===== src/rtl/pg_pkg.sv =====
// rtl/pg_pkg.sv - shared types and constants for the power-gating controller
package pg_pkg;

    typedef enum logic [2:0] {
        ON,
        ISO,
        OFF,
        WAKE,
        DEISO
    } pg_state_t;

    localparam int DOM_SHIFT = 0;
    localparam int DOM_MEM   = 1;

    localparam int IDLE_W = 8;
    localparam int WAKE_W = 4;
    localparam int STAT_W = 16;

endpackage


===== src/rtl/pg_ctrl_if.sv =====
// rtl/pg_ctrl_if.sv - request/status bundle between the pipeline and pg_ctrl
interface pg_ctrl_if
    import pg_pkg::*;
#(
    parameter int NUM_DOM = 2
);
    logic                      pg_enable;
    logic [NUM_DOM-1:0]        req;
    logic [NUM_DOM-1:0]        sleep;
    logic [NUM_DOM-1:0]        iso;
    logic [NUM_DOM-1:0]        dom_on;
    logic                      stall;
    logic [NUM_DOM*STAT_W-1:0] off_cycles;

    modport master (
        output pg_enable, req,
        input  sleep, iso, dom_on, stall, off_cycles
    );

    modport slave (
        input  pg_enable, req,
        output sleep, iso, dom_on, stall, off_cycles
    );
endinterface


===== src/rtl/pg_domain_fsm.sv =====
// rtl/pg_domain_fsm.sv - per-domain sleep/isolation sequencer; PG_STATS_EN adds an OFF-cycle counter
module pg_domain_fsm
    import pg_pkg::*;
#(
    parameter int IDLE_CYCLES = 16,
    parameter int WAKE_CYCLES = 4
) (
    input  logic              clk,
    input  logic              reset,
    input  logic              pg_enable,
    input  logic              req,
    output logic              sleep,
    output logic              iso,
    output logic              dom_on,
    output logic [STAT_W-1:0] off_cycles
);
    localparam logic [IDLE_W-1:0] IDLE_LAST = IDLE_W'(IDLE_CYCLES - 1);
    localparam logic [WAKE_W-1:0] WAKE_LOAD = WAKE_W'(WAKE_CYCLES - 1);

    pg_state_t         state_q, state_d;
    logic [IDLE_W-1:0] idle_q, idle_d;
    logic [WAKE_W-1:0] wake_q, wake_d;
    logic              sleep_q, sleep_d;
    logic              iso_q, iso_d;
    logic              on_q, on_d;
    logic              gate_ok;

    assign gate_ok = pg_enable & ~req;

    always_comb begin
        state_d = state_q;
        idle_d  = '0;
        wake_d  = wake_q;
        unique case (state_q)
            ON: begin
                if (gate_ok) begin
                    idle_d = (idle_q == IDLE_LAST) ? idle_q : idle_q + 1'b1;
                    if (idle_q == IDLE_LAST) state_d = ISO;
                end
            end
            ISO:   state_d = gate_ok ? OFF : ON;
            OFF: begin
                if (req || !pg_enable) begin
                    state_d = WAKE;
                    wake_d  = WAKE_LOAD;
                end
            end
            // Rail settling time is fixed; a request cannot shorten it.
            WAKE: begin
                if (wake_q == '0) state_d = DEISO;
                else              wake_d  = wake_q - 1'b1;
            end
            DEISO:   state_d = ON;
            default: state_d = ON;
        endcase
        sleep_d = (state_d == OFF);
        iso_d   = (state_d == ISO) || (state_d == OFF) || (state_d == WAKE);
        on_d    = (state_d == ON);
    end

    always_ff @(posedge clk) begin
        if (reset) begin
            state_q <= ON;
            idle_q  <= '0;
            wake_q  <= '0;
            sleep_q <= 1'b0;
            iso_q   <= 1'b0;
            on_q    <= 1'b1;
        end else begin
            state_q <= state_d;
            idle_q  <= idle_d;
            wake_q  <= wake_d;
            sleep_q <= sleep_d;
            iso_q   <= iso_d;
            on_q    <= on_d;
        end
    end

    assign sleep  = sleep_q;
    assign iso    = iso_q;
    assign dom_on = on_q;

`ifdef PG_STATS_EN
    logic [STAT_W-1:0] stat_q, stat_d;

    always_comb begin
        stat_d = stat_q;
        if (state_q == OFF && stat_q != '1) stat_d = stat_q + 1'b1;
    end

    always_ff @(posedge clk) begin
        if (reset) stat_q <= '0;
        else       stat_q <= stat_d;
    end

    assign off_cycles = stat_q;
`else
    assign off_cycles = '0;
`endif

endmodule


===== src/rtl/pg_ctrl.sv =====
// rtl/pg_ctrl.sv - power-gating controller top: one sequencer per domain plus stall reduction
module pg_ctrl
    import pg_pkg::*;
#(
    parameter int IDLE_CYCLES = 16,
    parameter int WAKE_CYCLES = 4,
    parameter int NUM_DOM     = 2
) (
    input  logic      clk,
    input  logic      reset,
    pg_ctrl_if.slave  bus
);
    logic [NUM_DOM-1:0]        sleep_vec;
    logic [NUM_DOM-1:0]        iso_vec;
    logic [NUM_DOM-1:0]        on_vec;
    logic [NUM_DOM*STAT_W-1:0] stat_vec;

    for (genvar i = 0; i < NUM_DOM; i++) begin : g_dom
        pg_domain_fsm #(
            .IDLE_CYCLES (IDLE_CYCLES),
            .WAKE_CYCLES (WAKE_CYCLES)
        ) u_fsm (
            .clk        (clk),
            .reset      (reset),
            .pg_enable  (bus.pg_enable),
            .req        (bus.req[i]),
            .sleep      (sleep_vec[i]),
            .iso        (iso_vec[i]),
            .dom_on     (on_vec[i]),
            .off_cycles (stat_vec[i*STAT_W +: STAT_W])
        );
    end

    assign bus.sleep      = sleep_vec;
    assign bus.iso        = iso_vec;
    assign bus.dom_on     = on_vec;
    assign bus.off_cycles = stat_vec;
    // Combinational so a request to an ON domain never stalls.
    assign bus.stall      = |(bus.req & ~on_vec);

endmodule


===== src/flat_wrapper.sv =====
// flat-port wrapper written by rule: the top's interface ports become plain ports
module pg_ctrl_flat import pg_pkg::*;
#(
    parameter int IDLE_CYCLES = 16,
    parameter int WAKE_CYCLES = 4,
    parameter int NUM_DOM     = 2
)
  (clk, reset, bus_pg_enable, bus_req, bus_sleep, bus_iso, bus_dom_on, bus_stall, bus_off_cycles);
  pg_ctrl_if #(.NUM_DOM(NUM_DOM)) bus_i ();
  input  logic clk;
  input  logic reset;
  input wire logic [$bits(bus_i.pg_enable)-1:0] bus_pg_enable;
  input wire logic [$bits(bus_i.req)-1:0] bus_req;
  output wire logic [$bits(bus_i.sleep)-1:0] bus_sleep;
  output wire logic [$bits(bus_i.iso)-1:0] bus_iso;
  output wire logic [$bits(bus_i.dom_on)-1:0] bus_dom_on;
  output wire logic [$bits(bus_i.stall)-1:0] bus_stall;
  output wire logic [$bits(bus_i.off_cycles)-1:0] bus_off_cycles;
  assign bus_i.pg_enable = bus_pg_enable;
  assign bus_i.req = bus_req;
  assign bus_sleep = bus_i.sleep;
  assign bus_iso = bus_i.iso;
  assign bus_dom_on = bus_i.dom_on;
  assign bus_stall = bus_i.stall;
  assign bus_off_cycles = bus_i.off_cycles;
  pg_ctrl #(.IDLE_CYCLES(IDLE_CYCLES), .WAKE_CYCLES(WAKE_CYCLES), .NUM_DOM(NUM_DOM)) u_core (.clk(clk), .reset(reset), .bus(bus_i));
endmodule

===== config.mk =====
export PLATFORM = asap7
export DESIGN_NAME = pg_ctrl_flat
export DESIGN_NICKNAME = d
export VERILOG_FILES = /design/src/rtl/pg_pkg.sv /design/src/rtl/pg_ctrl_if.sv /design/src/rtl/pg_domain_fsm.sv /design/src/rtl/pg_ctrl.sv /design/src/flat_wrapper.sv
export SDC_FILE = /design/constraint.sdc
export NUM_CORES = 1
export LEC_CHECK = 0
export BUFFER_PORTS_ARGS = -buffer_cell BUFx2_ASAP7_75t_R
export CAP_MARGIN = 20
export CORE_MARGIN = 2.5
export CORE_UTILIZATION = 35
export CORNER = WC
export CTS_CLUSTER_SIZE = 14
export DETAILED_ROUTE_END_ITERATION = 12
export HOLD_SLACK_MARGIN = 12.0
export PLACE_DENSITY = 0.63
export SLEW_MARGIN = 5
export SYNTH_ARGS = -nofsm -noshare
export SYNTH_HDL_FRONTEND = slang
export SYNTH_HIERARCHICAL = 1
export SYNTH_MINIMUM_KEEP_SIZE = 0
export SYNTH_SLANG_ARGS = --single-unit

===== constraint.sdc =====
# times in ps, capacitances in fF
create_clock -name clk -period 695 [get_ports clk]
set_input_delay 173.75 -clock clk [delete_from_list [all_inputs] [get_ports clk]]
set_output_delay 173.75 -clock clk [all_outputs]
set_load 1 [all_outputs]

# --- Word-level counts from Yosys, hierarchy flattened ---
# Cells that the tools add are included.
op_classes:
  add_sub_neg: 4
  eq_ne: 18
  n_mux: 18
  n_bitwise: 10
  n_reduce_logical: 20
ops:
  columns: ["cell", "count"]
  rows:
  - ["3-bit by 2-bit == test with 1-bit output, second input constant", 8]
  - ["3-bit 2-to-1 mux", 8]
  - ["3-bit case mux with 4 select lines", 2]
  - ["8-bit by 1-bit adder with 8-bit output, second input constant", 2]
  - ["8-bit by 4-bit == test with 1-bit output, second input constant", 2]
  - ["4-bit 2-to-1 mux", 4]
  - ["4-bit case mux with 2 select lines", 2]
  - ["3-bit by 1-bit == test with 1-bit output, second input constant", 4]
  - ["3-bit zero test", 4]
  - ["4-bit zero test", 2]
  - ["2-bit != test, second input constant", 4]
  - ["4-bit by 1-bit subtractor with 4-bit output, second input constant", 2]
  - ["1-bit logical OR", 6]
  - ["1-bit NOT", 6]
  - ["3-bit AND reduction", 2]
  - ["3-bit OR reduction", 2]
  - ["2-bit 2-to-1 mux", 2]
  - ["2-bit nonzero test", 2]
  - ["1-bit bitwise AND", 2]
  - ["2-bit bitwise AND", 1]
  - ["2-bit NOT", 1]
  - ["2-bit OR reduction", 1]
  - ["1-bit zero test", 1]
word_totals:
  ff_bits: 36

# --- Depth between registers and ports, before layout ---
# Gate-level depths: netlist (run 1).
logic_depth:
  word_depth: 7
  mapped_depth: 6

# --- Modules after synthesis ---
# The synthesis (run 1) kept the hierarchy.
modules_own_cells:
  columns: ["module", "n_inst", "cells_each", "area_each_um2", "seq_area_each_um2"]
  rows:
  - ["pg_domain_fsm", 2, 116, 13.938, 5.249]
  - ["pg_ctrl", 1, 3, 0.233, 0.000]

# --- Worst setup path after synthesis (run 1) ---
# OpenSTA, ideal clock, no wires.
synth_timing:
  kind: "input -> register"
  from: "input port bus_pg_enable"
  to: "register u_core.g_dom[0].u_fsm.on_q"
  setup_ps: 7.9
  arrival_ps: 401.6
  t_required_ps: 687.1
  setup_slack_ps: 285.5
  stages: 5
  n_path_buf: 1
  path_cell_list: "INVx1 OR5x1 OA33x2 OA211x2 BUFx6f"
synth_between:
  elab_chain_len: 5
  elab_cells_between_ends: 8
  cone_classes: "4 x mux; 1 x bitwise; 3 x reduce/logical"
synth_rtl:
  columns: ["item", "line", "text"]
  rows:
  - ["start, declared", "flat_wrapper.sv:12", "input wire logic [$bits(bus_i.pg_enable)-1:0] bus_pg_enable;"]
  - ["1-bit zero test", "pg_domain_fsm.sv:43", "if (req || !pg_enable) begin"]
  - ["1-bit logical OR", "pg_domain_fsm.sv:43", null]
  - ["3-bit 2-to-1 mux", "pg_domain_fsm.sv:43", null]
  - ["3-bit case mux with 4 select lines *", "pg_domain_fsm.sv:34", "unique case (state_q)"]
  - ["3-bit zero test *", "pg_domain_fsm.sv:58", "on_d = (state_d == ON);"]
  - ["end signal, assigned", "pg_domain_fsm.sv:75", "on_q <= on_d;"]
  - ["end, declared", "pg_domain_fsm.sv:25", "logic on_q, on_d;"]
# Every way passes the cells marked *; elsewhere a longest branch is shown, timed or not.
# A chain may end at the register's enable or synchronous reset.

# --- Final worst setup path (run 1) ---
layout_timing:
  from: "input port bus_req[0]"
  to: "output port bus_stall"
layout_between:
  elab_chain_len: 2
layout_rtl:
  columns: ["item", "line", "text"]
  rows:
  - ["start, declared", "flat_wrapper.sv:13", "input wire logic [$bits(bus_i.req)-1:0] bus_req;"]
  - ["2-bit bitwise AND", "pg_ctrl.sv:39", "assign bus.stall = |(bus.req & ~on_vec);"]
  - ["2-bit OR reduction", "pg_ctrl.sv:39", null]
  - ["end, declared", "flat_wrapper.sv:17", "output wire logic [$bits(bus_i.stall)-1:0] bus_stall;"]
# Every way passes these cells.

==> results of run 1 <==
-- synth_stat cells (4+ instances only) --
master | instances | area share
AOI211x1 | 6 | 0.037
NAND2x1 | 14 | 0.044
OR4x1 | 4 | 0.015
AND2x2 | 10 | 0.031
AND4x1 | 8 | 0.029
OAI21x1 | 4 | 0.017
BUFx2 | 38 | 0.099
DFFHQNx1 | 36 | 0.37
OA21x2 | 8 | 0.029
INVx1 | 36 | 0.056
AND3x1 | 12 | 0.037
NOR2x1 | 4 | 0.012
OA211x2 | 8 | 0.033
OR4x2 | 4 | 0.017
OR3x1 | 8 | 0.025
AO21x1 | 6 | 0.019
-- sequential cells by signal, indices dropped and copies added (netlist names) --
name / flops
u_core/g_dom.u_fsm/idle_q: 16
u_core/g_dom.u_fsm/wake_q: 8
u_core/g_dom.u_fsm/state_q: 6
u_core/g_dom.u_fsm/dom_on: 2
u_core/g_dom.u_fsm/iso: 2
u_core/g_dom.u_fsm/sleep: 2
-- final timing paths --
| path | from | end | slack [ps] | cells past startpoint |
|---|---|---|---|---|
| setup / recovery | bus_req[0] | bus_stall | 244 | 3 |
| hold / removal | u_core/g_dom[1].u_fsm/wake_q[3] | u_core/g_dom[1].u_fsm/wake_q[3] | 78 | 1 |
| setup reg to reg | u_core/g_dom[1].u_fsm/idle_q[0] | u_core/g_dom[1].u_fsm/idle_q[7] | 316 | 4 |
| hold reg to reg | u_core/g_dom[1].u_fsm/wake_q[3] | u_core/g_dom[1].u_fsm/wake_q[3] | 78 | 1 |
-- layout make-up --
cell class	count	area [sq um]	area share
tie	32	1.40	0.0476
sequential	36	10.5	0.357
timing repair buffer	11	0.802	0.0273
multi-input combinational	115	12.4	0.421
clock buffer	7	0.510	0.0174
clock inverter	1	0.102	0.00347
tap	64	1.87	0.0635
inverter	40	1.84	0.0625
-- power by group through the flow --
| stage | sequential (mW) | combinational (mW) | clock, mW |
|---|---|---|---|
| after floorplan | 0.0504 | 0.00575 | 0 |
| after global placement | 0.0505 | 0.00384 | 0 |
| after detailed placement | 0.0505 | 0.00387 | 0 |
| after CTS | 0.0483 | 0.00388 | 0.0254 |
| after global routing | 0.0484 | 0.00457 | 0.0273 |
| final | 0.0483 | 0.00411 | 0.0250 |
-- per-layer routing --
| metal | part of all wire | routed length, um | up-vias | track usage |
|---|---|---|---|---|
| M1 | - | - | 730 | - |
| M2 | 0.42 | 206 | 925 | 0.0649 |
| M3 | 0.46 | 230 | 89 | 0.0576 |
| M4 | 0.063 | 31 | 33 | 0.0142 |
| M5 | 0.054 | 27 | 0 | 0.0124 |
| M6 | 0 | 0 | 0 | 0 |
| M7 | 0 | 0 | - | 0 |
-- worst reg2reg max path: cells and delay by family (launching register included) --
| family | cells | stage delay [ps] |
|---|---|---|
| xor+xnor | 1 | 54 |
| flops | 1 | 114 |
| simple gates | 3 | 192 |
-- per-stage QoR --
step / power (mW) / utilization / hold slack, ps
3_3_place_gp: 0.0543 / 0.374 / 78.5
5_1_grt: 0.0803 / 0.382 / 81.8
3_5_place_dp: 0.0544 / 0.374 / 79.0
4_1_cts: 0.0777 / 0.382 / 79.1
2_1_floorplan: 0.0562 / - / 74.6
6_report: 0.0774 / 0.382 / 78.2
-- cells by family (layout without fill, tap and decap cells) --
logic type | count (synthesis) | count (layout) | synth area share
simple gates | 74 | 74 | 0.252
flops | 36 | 36 | 0.373
buf+inv | 82 | 59 | 0.183
other cells | 2 | 32 | 0.00311
compound gates | 37 | 37 | 0.166
xor+xnor | 4 | 4 | 0.0228
==> impl_metrics.yaml, run 1 <==
finish:
  drive_gt1_frac: 0.273
  antenna_cells: 0
  final_cell_mix: "INVx1, DFFHQNx1, TIELOx1, BUFx2, NAND2x1"
  postLayoutCellArea_sq_um: 29.4
  fillCellCount: 394
  finalNonFillerCells: 306
  area_growth_pct: 4.62
  nets: 246
die:
  dieArea_sq_um: 195
  die_y_um: 14.0
  io-pin-count: 44
  core_area_sq_um: 77.0
  die_x_um: 14.0
  num_rows: 32
  start_util: 0.365
clock_network:
  numClockSinks: 36
  cts_buffer_depth: 2
  holdBufCountCts: 0
  post-cts-setup-buffers: 0
  path_clk_slew_ps: 55
  cts_tree: "built"
  cts_resized: 0
  numCtsBuffers: 5
  clk_latency_ps: 79
  htree_num_levels: 2
  clk_root_buffer_cell: "BUFx2"
global_route:
  grt_pass1_wl_um: 776
  grt_usage: 0.0306
  grt.overflow.total: 0
  grt_pass1_vias: 1595
  grt_max_degree: 15
timing:
  rsz0062_at_grt: "no"
  max_freq_mhz: 2220
  skew_ps: 9.07
  period_share: 0.649
  slew_violations: 0
  setup_tns_ps: 0
  slew_headroom: 0.686
  period_needed_ps: 451
  setup_viol: 0
  worst_slew_pin_slew_ps: 100
  finalHoldViolations: 0
  worst_slack_ps: 244
routing:
  vias_per_cell: 5.81
  firstDrtPassIters: 2
  wire_per_inst_um: 1.62
  wl_um: 496
  drtIter0Drc: 55
  ant_nets: 0
  drc: 0
  vias: 1777
placed_design:
  place.gp.congestion: 0.552
  placed_area_sq_um: 28.8
  dp_cells: 298
  dp_slack_ps: 244
  portBuffers: 11
  hpwl_um: 402
pwr:
  p_sw_mw: 0.0193
  clock_power_share: 0.322
  switching_share: 0.249
  irDropWorstVdd_v: 0.000691
  intPower_mw: 0.0578
  power_leakage_nw: 358
  powerDensity_nw_per_um2: 2630
  comb_power_share: 0.053
  sequentialPowerShare: 0.625
synthesis:
  ys_warn_count: 35
  ys_seq_elements: 36
  ys.flop_type: "DFFHQNx1"
  async_reset_ff_frac: 0
  ys_types: 31
  netlist_instances: 235
  ys_seq_area_frac: 0.373
  avgSynthCellArea_sq_um: 0.120
  synthesis.area_sq_um: 28.1
critical_path:
  cp-start-kind: "input pin"
  worst_path_most_repeated_cell: "BUFx2"
  crit_path_max_fanout: 4
  max_stage_delay_ps: 40
  critPathCaptureType: "output port"
  cp.buffers_inverters: 2
  critical_path_class: "input pin to output port"
  crit_required_ps: 521
  critPathTopFamily: "buffers and inverters"
  crit_slowest_cell: "AO22x2"
  crit_arrival_ps: 277
  cp_cell_sequence: "BUFx2 -> AO22x2 -> BUFx2"
hold_path:
  hold_class: "register to register"
run:
  drv_cap: 0
outcome:
  run_status: "finished, final reports clean"
Note: power is estimated with default switching activity, not from simulation.
==> inputs of run 2 (changes only) <==
==> constraint.sdc (replaced) <==
# times in ps, capacitances in fF
create_clock -name clk -period 430 [get_ports clk]
set_input_delay 107.5 -clock clk [delete_from_list [all_inputs] [get_ports clk]]
set_output_delay 107.5 -clock clk [all_outputs]
set_load 1 [all_outputs]
==> impl_metrics.yaml, run 2 (synthesis results as in run 1) <==
timing:
  max_freq_mhz: 2680
  slew_headroom: 0.716
  period_share: 0.869
  period_needed_ps: 374
  skew_ps: 8.11
  finalHoldViolations: 0
  slew_violations: 0
  setup_tns_ps: 0
  rsz0062_at_grt: "no"
  setup_viol: 0
  worst_slew_pin_slew_ps: 90.7
die:
  dieArea_sq_um: 195
  num_rows: 32
  core_area_sq_um: 77.0
  start_util: 0.365
  die_x_um: 14.0
  io-pin-count: 44
  die_y_um: 14.0
critical_path:
  critical_path_class: "register to output port"
  crit_path_max_fanout: 2
  crit_arrival_ps: 266
  cp-startpoint: "u_core/g_dom[0].u_fsm/dom_on"
  cp-start-kind: "register"
  crit_required_ps: 323
  critPathCaptureType: "output port"
  r2r_cells: 4
  r2r_start: "u_core/g_dom[1].u_fsm/idle_q[2]"
global_route:
  grt_pass1_vias: 1633
  grt_pass1_wl_um: 792
  grt_max_degree: 12
  grt_usage: 0.0310
  grt.overflow.total: 0
clock_network:
  path_clk_slew_ps: 53
  cts_tree: "built"
  numCtsBuffers: 5
  holdBufCountCts: 0
  htree_num_levels: 2
  clk_root_buffer_cell: "BUFx2"
  post-cts-setup-buffers: 0
  clk_latency_ps: 78
  cts_resized: 0
  cts_buffer_depth: 2
  numClockSinks: 36
pwr:
  comb_power_share: 0.050
  clock_power_share: 0.408
  irDropWorstVdd_v: 0.00126
  p_sw_mw: 0.0309
  intPower_mw: 0.112
  p_total_mw: 0.143
  power_leakage_nw: 373
  sequentialPowerShare: 0.543
  powerDensity_nw_per_um2: 4750
  switching_share: 0.215
finish:
  drive_gt1_frac: 0.287
  top_regs: "u_core/g_dom.u_fsm/idle_q: 16 flops, u_core/g_dom.u_fsm/wake_q: 8 flops, u_core/g_dom.u_fsm/state_q: 6 flops"
  postLayoutCellArea_sq_um: 30.2
  largest_reg_flops: 16
  antenna_cells: 0
  nets: 251
  area_growth_pct: 7.26
  max_flop_register: "u_core/g_dom.u_fsm/idle_q"
  final_cell_mix: "INVx1, DFFHQNx1, TIELOx1, BUFx2, NAND2x1"
routing:
  drc: 0
  vias: 1765
  ant_nets: 0
  wl_um: 503
  wire_per_inst_um: 1.62
  firstDrtPassIters: 2
  drtIter0Drc: 54
  vias_per_cell: 5.68
outcome:
  run_status: "finished, final reports clean"
run:
  drv_cap: 0
hold_path:
  holdPathStages: 2
  hp-start: "reset"
  hold_class: "input pin to register"
placed_design:
  hpwl_um: 415
  place.gp.congestion: 0.536
  portBuffers: 11
  placed_area_sq_um: 29.2
run 2: changes by cell type in the layout (fill, tap and decap cells not counted):
| cell | before | now |
|---|---|---|
| BUFx2 | 18 | 22 |
| BUFx24 | 0 | 1 |
| BUFx4f | 0 | 1 |
| INVx5 | 1 | 0 |
run 2: metal layers:
layer	routed length (um)	up-vias	share of wire	GRT usage
M1	-	740	-	-
M2	211	909	0.42	0.0651
M3	224	82	0.45	0.0576
M4	37	34	0.074	0.0164
M5	30	0	0.060	0.0126
M6	0	0	0	0
M7	0	-	0	0
run 2: critical path, cell delays in order (launching register included):
cell and delay [ps]:
DFFHQNx1 85, INVx1 21, INVx1 13, AO22x2 38, BUFx2 31
run 2: per-stage QoR:
step,hold WS (ps),instances,setup slack (ps),util
2_1_floorplan,74.6,265,71.7,-
6_report,57.3,311,56.2,0.392
3_5_place_dp,78.5,303,63.6,0.379
5_1_grt,51.8,311,36.5,0.392
3_3_place_gp,79.1,303,65.8,0.379
4_1_cts,56.7,311,51.0,0.392
run 2: worst paths after layout:
check	end	slack [ps]
min reg2reg	u_core/g_dom[1].u_fsm/wake_q[3]	80
max reg2reg	u_core/g_dom[1].u_fsm/idle_q[7]	59
min	u_core/g_dom[0].u_fsm/iso	57
max	bus_stall	56
run 2: power by group through the flow:
| stage | Combinational, mW | Sequential (mW) | Clock, mW |
|---|---|---|---|
| 3_5_place_dp | 0.00675 | 0.0813 | 0 |
| 3_3_place_gp | 0.00673 | 0.0813 | 0 |
| 2_1_floorplan | 0.00908 | 0.0815 | 0 |
| 5_1_grt | 0.00785 | 0.0779 | 0.0624 |
| 4_1_cts | 0.00676 | 0.0778 | 0.0597 |
| 6_report | 0.00710 | 0.0778 | 0.0584 |
run 2: area by class of cell:
cell class                      instances  area, sq um
Inverter                               40         1.84
Clock buffer                            8        0.991
Tie cell                               32         1.40
Tap cell                               64         1.87
Fill cell                             397         46.8
Timing Repair Buffer                   16         1.17
Sequential cell                        36         10.5
Multi-Input combinational cell        115         12.4
==> inputs of run 3 (changes only) <==
--- a/config.mk
+++ b/config.mk
@@ -12,8 +12,10 @@
 export CORNER = WC
 export CTS_CLUSTER_SIZE = 14
 export DETAILED_ROUTE_END_ITERATION = 12
+export GPL_TIMING_DRIVEN = 0
 export HOLD_SLACK_MARGIN = 12.0
 export PLACE_DENSITY = 0.63
+export SETUP_SLACK_MARGIN = 5.0
 export SLEW_MARGIN = 5
 export SYNTH_ARGS = -nofsm -noshare
 export SYNTH_HDL_FRONTEND = slang
==> impl_metrics.yaml, run 3 (synthesis results as in run 1) <==
critical_path:
  r2r_start: "u_core/g_dom[0].u_fsm/idle_q[0]"
  cp-start-kind: "register"
  r2r_cells: 4
  crit_slowest_cell: "DFFHQNx1"
  timing.rr.end: "u_core/g_dom[0].u_fsm/idle_q[7]"
  r2r_slack_ps: 48
  crit_required_ps: 491
  crit_arrival_ps: 442
  critical_path_class: "register to register"
  cp_cell_sequence: "OR4x2 -> OR4x1 -> XOR2x2 -> AND2x2"
  critPathTopFamily: "simple AND/OR/NAND/NOR gates"
  critPathCaptureType: "register"
  crit_path_max_fanout: 6
  max_stage_delay_ps: 117
  cp.buffers_inverters: 0
timing:
  worst_slew_pin_slew_ps: 88.1
  period_share: 0.888
  slew_violations: 0
  period_needed_ps: 382
  worst_slack_ps: 48.4
  skew_ps: 7.47
  slew_headroom: 0.725
  rsz0062_at_grt: "no"
  setup_tns_ps: 0
  max_freq_mhz: 2620
  finalHoldViolations: 0
  setup_viol: 0
finish:
  multi_input_area_sq_um: 12.4
  nets: 287
  final_util: 0.429
  antenna_cells: 0
  area_growth_pct: 17.4
  fillCellCount: 429
  layout_commonest_cell: "BUFx2"
  final_cell_mix: "BUFx2, INVx1, DFFHQNx1, TIELOx1, NAND2x1"
  top_regs: "u_core/g_dom.u_fsm/idle_q: 16 flops, u_core/g_dom.u_fsm/wake_q: 8 flops, u_core/g_dom.u_fsm/state_q: 6 flops"
  largest_reg_flops: 16
  max_flop_register: "u_core/g_dom.u_fsm/idle_q"
  ff_latch_area_sq_um: 10.5
  drive_gt1_frac: 0.378
  postLayoutCellArea_sq_um: 33.0
routing:
  wire_per_inst_um: 1.46
  wl_um: 507
  drtIter0Drc: 68
  vias: 1880
  drc: 0
  ant_nets: 0
  firstDrtPassIters: 4
  vias_per_cell: 5.42
clock_network:
  path_clk_slew_ps: 54
  cts_tree: "built"
  clk_root_buffer_cell: "BUFx2"
  clk_latency_ps: 79
  numClockSinks: 36
  post-cts-setup-buffers: 0
  cts_resized: 0
  numCtsBuffers: 5
  htree_num_levels: 2
  holdBufCountCts: 0
  cts_buffer_depth: 2
pwr:
  power_leakage_nw: 463
  powerDensity_nw_per_um2: 4480
  irDropWorstVdd_v: 0.00176
die:
  dieArea_sq_um: 195
  die_y_um: 14.0
  start_util: 0.365
  core_area_sq_um: 77.0
  io-pin-count: 44
  die_x_um: 14.0
  num_rows: 32
global_route:
  grt_max_degree: 12
  m2_usage: 0.0672
  grt.overflow.total: 0
  groute.layer.m4.usage: 0.0196
  grt_pass1_vias: 1773
  grt_pass1_wl_um: 825
  grt.busiest_layer: "M2"
  grt_use_m3: 0.0597
  grt_usage: 0.0325
hold_path:
  hp-start: "reset"
  hold_class: "input pin to register"
  holdPathStages: 2
  min_to: "u_core/g_dom[0].u_fsm/iso"
placed_design:
  dp_slack_ps: 32.0
  placed_area_sq_um: 32.0
  portBuffers: 10
  hpwl_um: 415
  place.gp.congestion: 0.532
outcome:
  run_status: "finished, final reports clean"
run:
  drv_cap: 0
run 3: routing by layer:
metal  wire (um)  part of all wire
M2           202              0.40
M3           233              0.46
M4            46             0.091
M5            26             0.051
M6             0                 0
M7             0                 0
run 3: worst max-delay path by stage:
stage	startpoint	to	cells past startpoint
2_1_floorplan	u_core/g_dom[0].u_fsm/idle_q[0]	u_core/g_dom[0].u_fsm/idle_q[7]	4
3_3_place_gp	bus_pg_enable	u_core/g_dom[1].u_fsm/dom_on	6
3_5_place_dp	bus_pg_enable	u_core/g_dom[1].u_fsm/dom_on	6
4_1_cts	u_core/g_dom[0].u_fsm/idle_q[0]	u_core/g_dom[0].u_fsm/idle_q[7]	4
5_1_grt	u_core/g_dom[1].u_fsm/dom_on	bus_stall	4
6_report	u_core/g_dom[0].u_fsm/idle_q[0]	u_core/g_dom[0].u_fsm/idle_q[7]	4
run 3: power by group:
part / total, mW / internal [mW] / switching, mW
logic: 0.0106 / 0.00496 / 0.00533
registers: 0.0781 / 0.0776 / 0.000393
clock network: 0.0590 / 0.0325 / 0.0265
run 3: worst register-to-register path, delay by kind of cell, from the launching register on:
family           cells  stage delay (ps)
AND/OR/NAND/NOR      3              192
flip-flops           1              117
XOR/XNOR             1               54
run 3: area by class of cell:
type,count,share of cell area
Clock buffer,8,0.0300
Timing Repair Buffer,10,0.0221
Tap cell,64,0.0565
Buffer,42,0.0998
Sequential cell,36,0.318
Multi-Input combinational cell,115,0.375
Tie cell,32,0.0424
Inverter,40,0.0557
run 3: through the flow:
step,instances,power (mW),hold slack [ps]
finish,347,0.148,39.9
global placement,339,0.0918,76.8
floorplan,265,0.0906,74.6
CTS,347,0.149,37.1
detailed placement,339,0.0917,77.8
global route,347,0.153,32.7
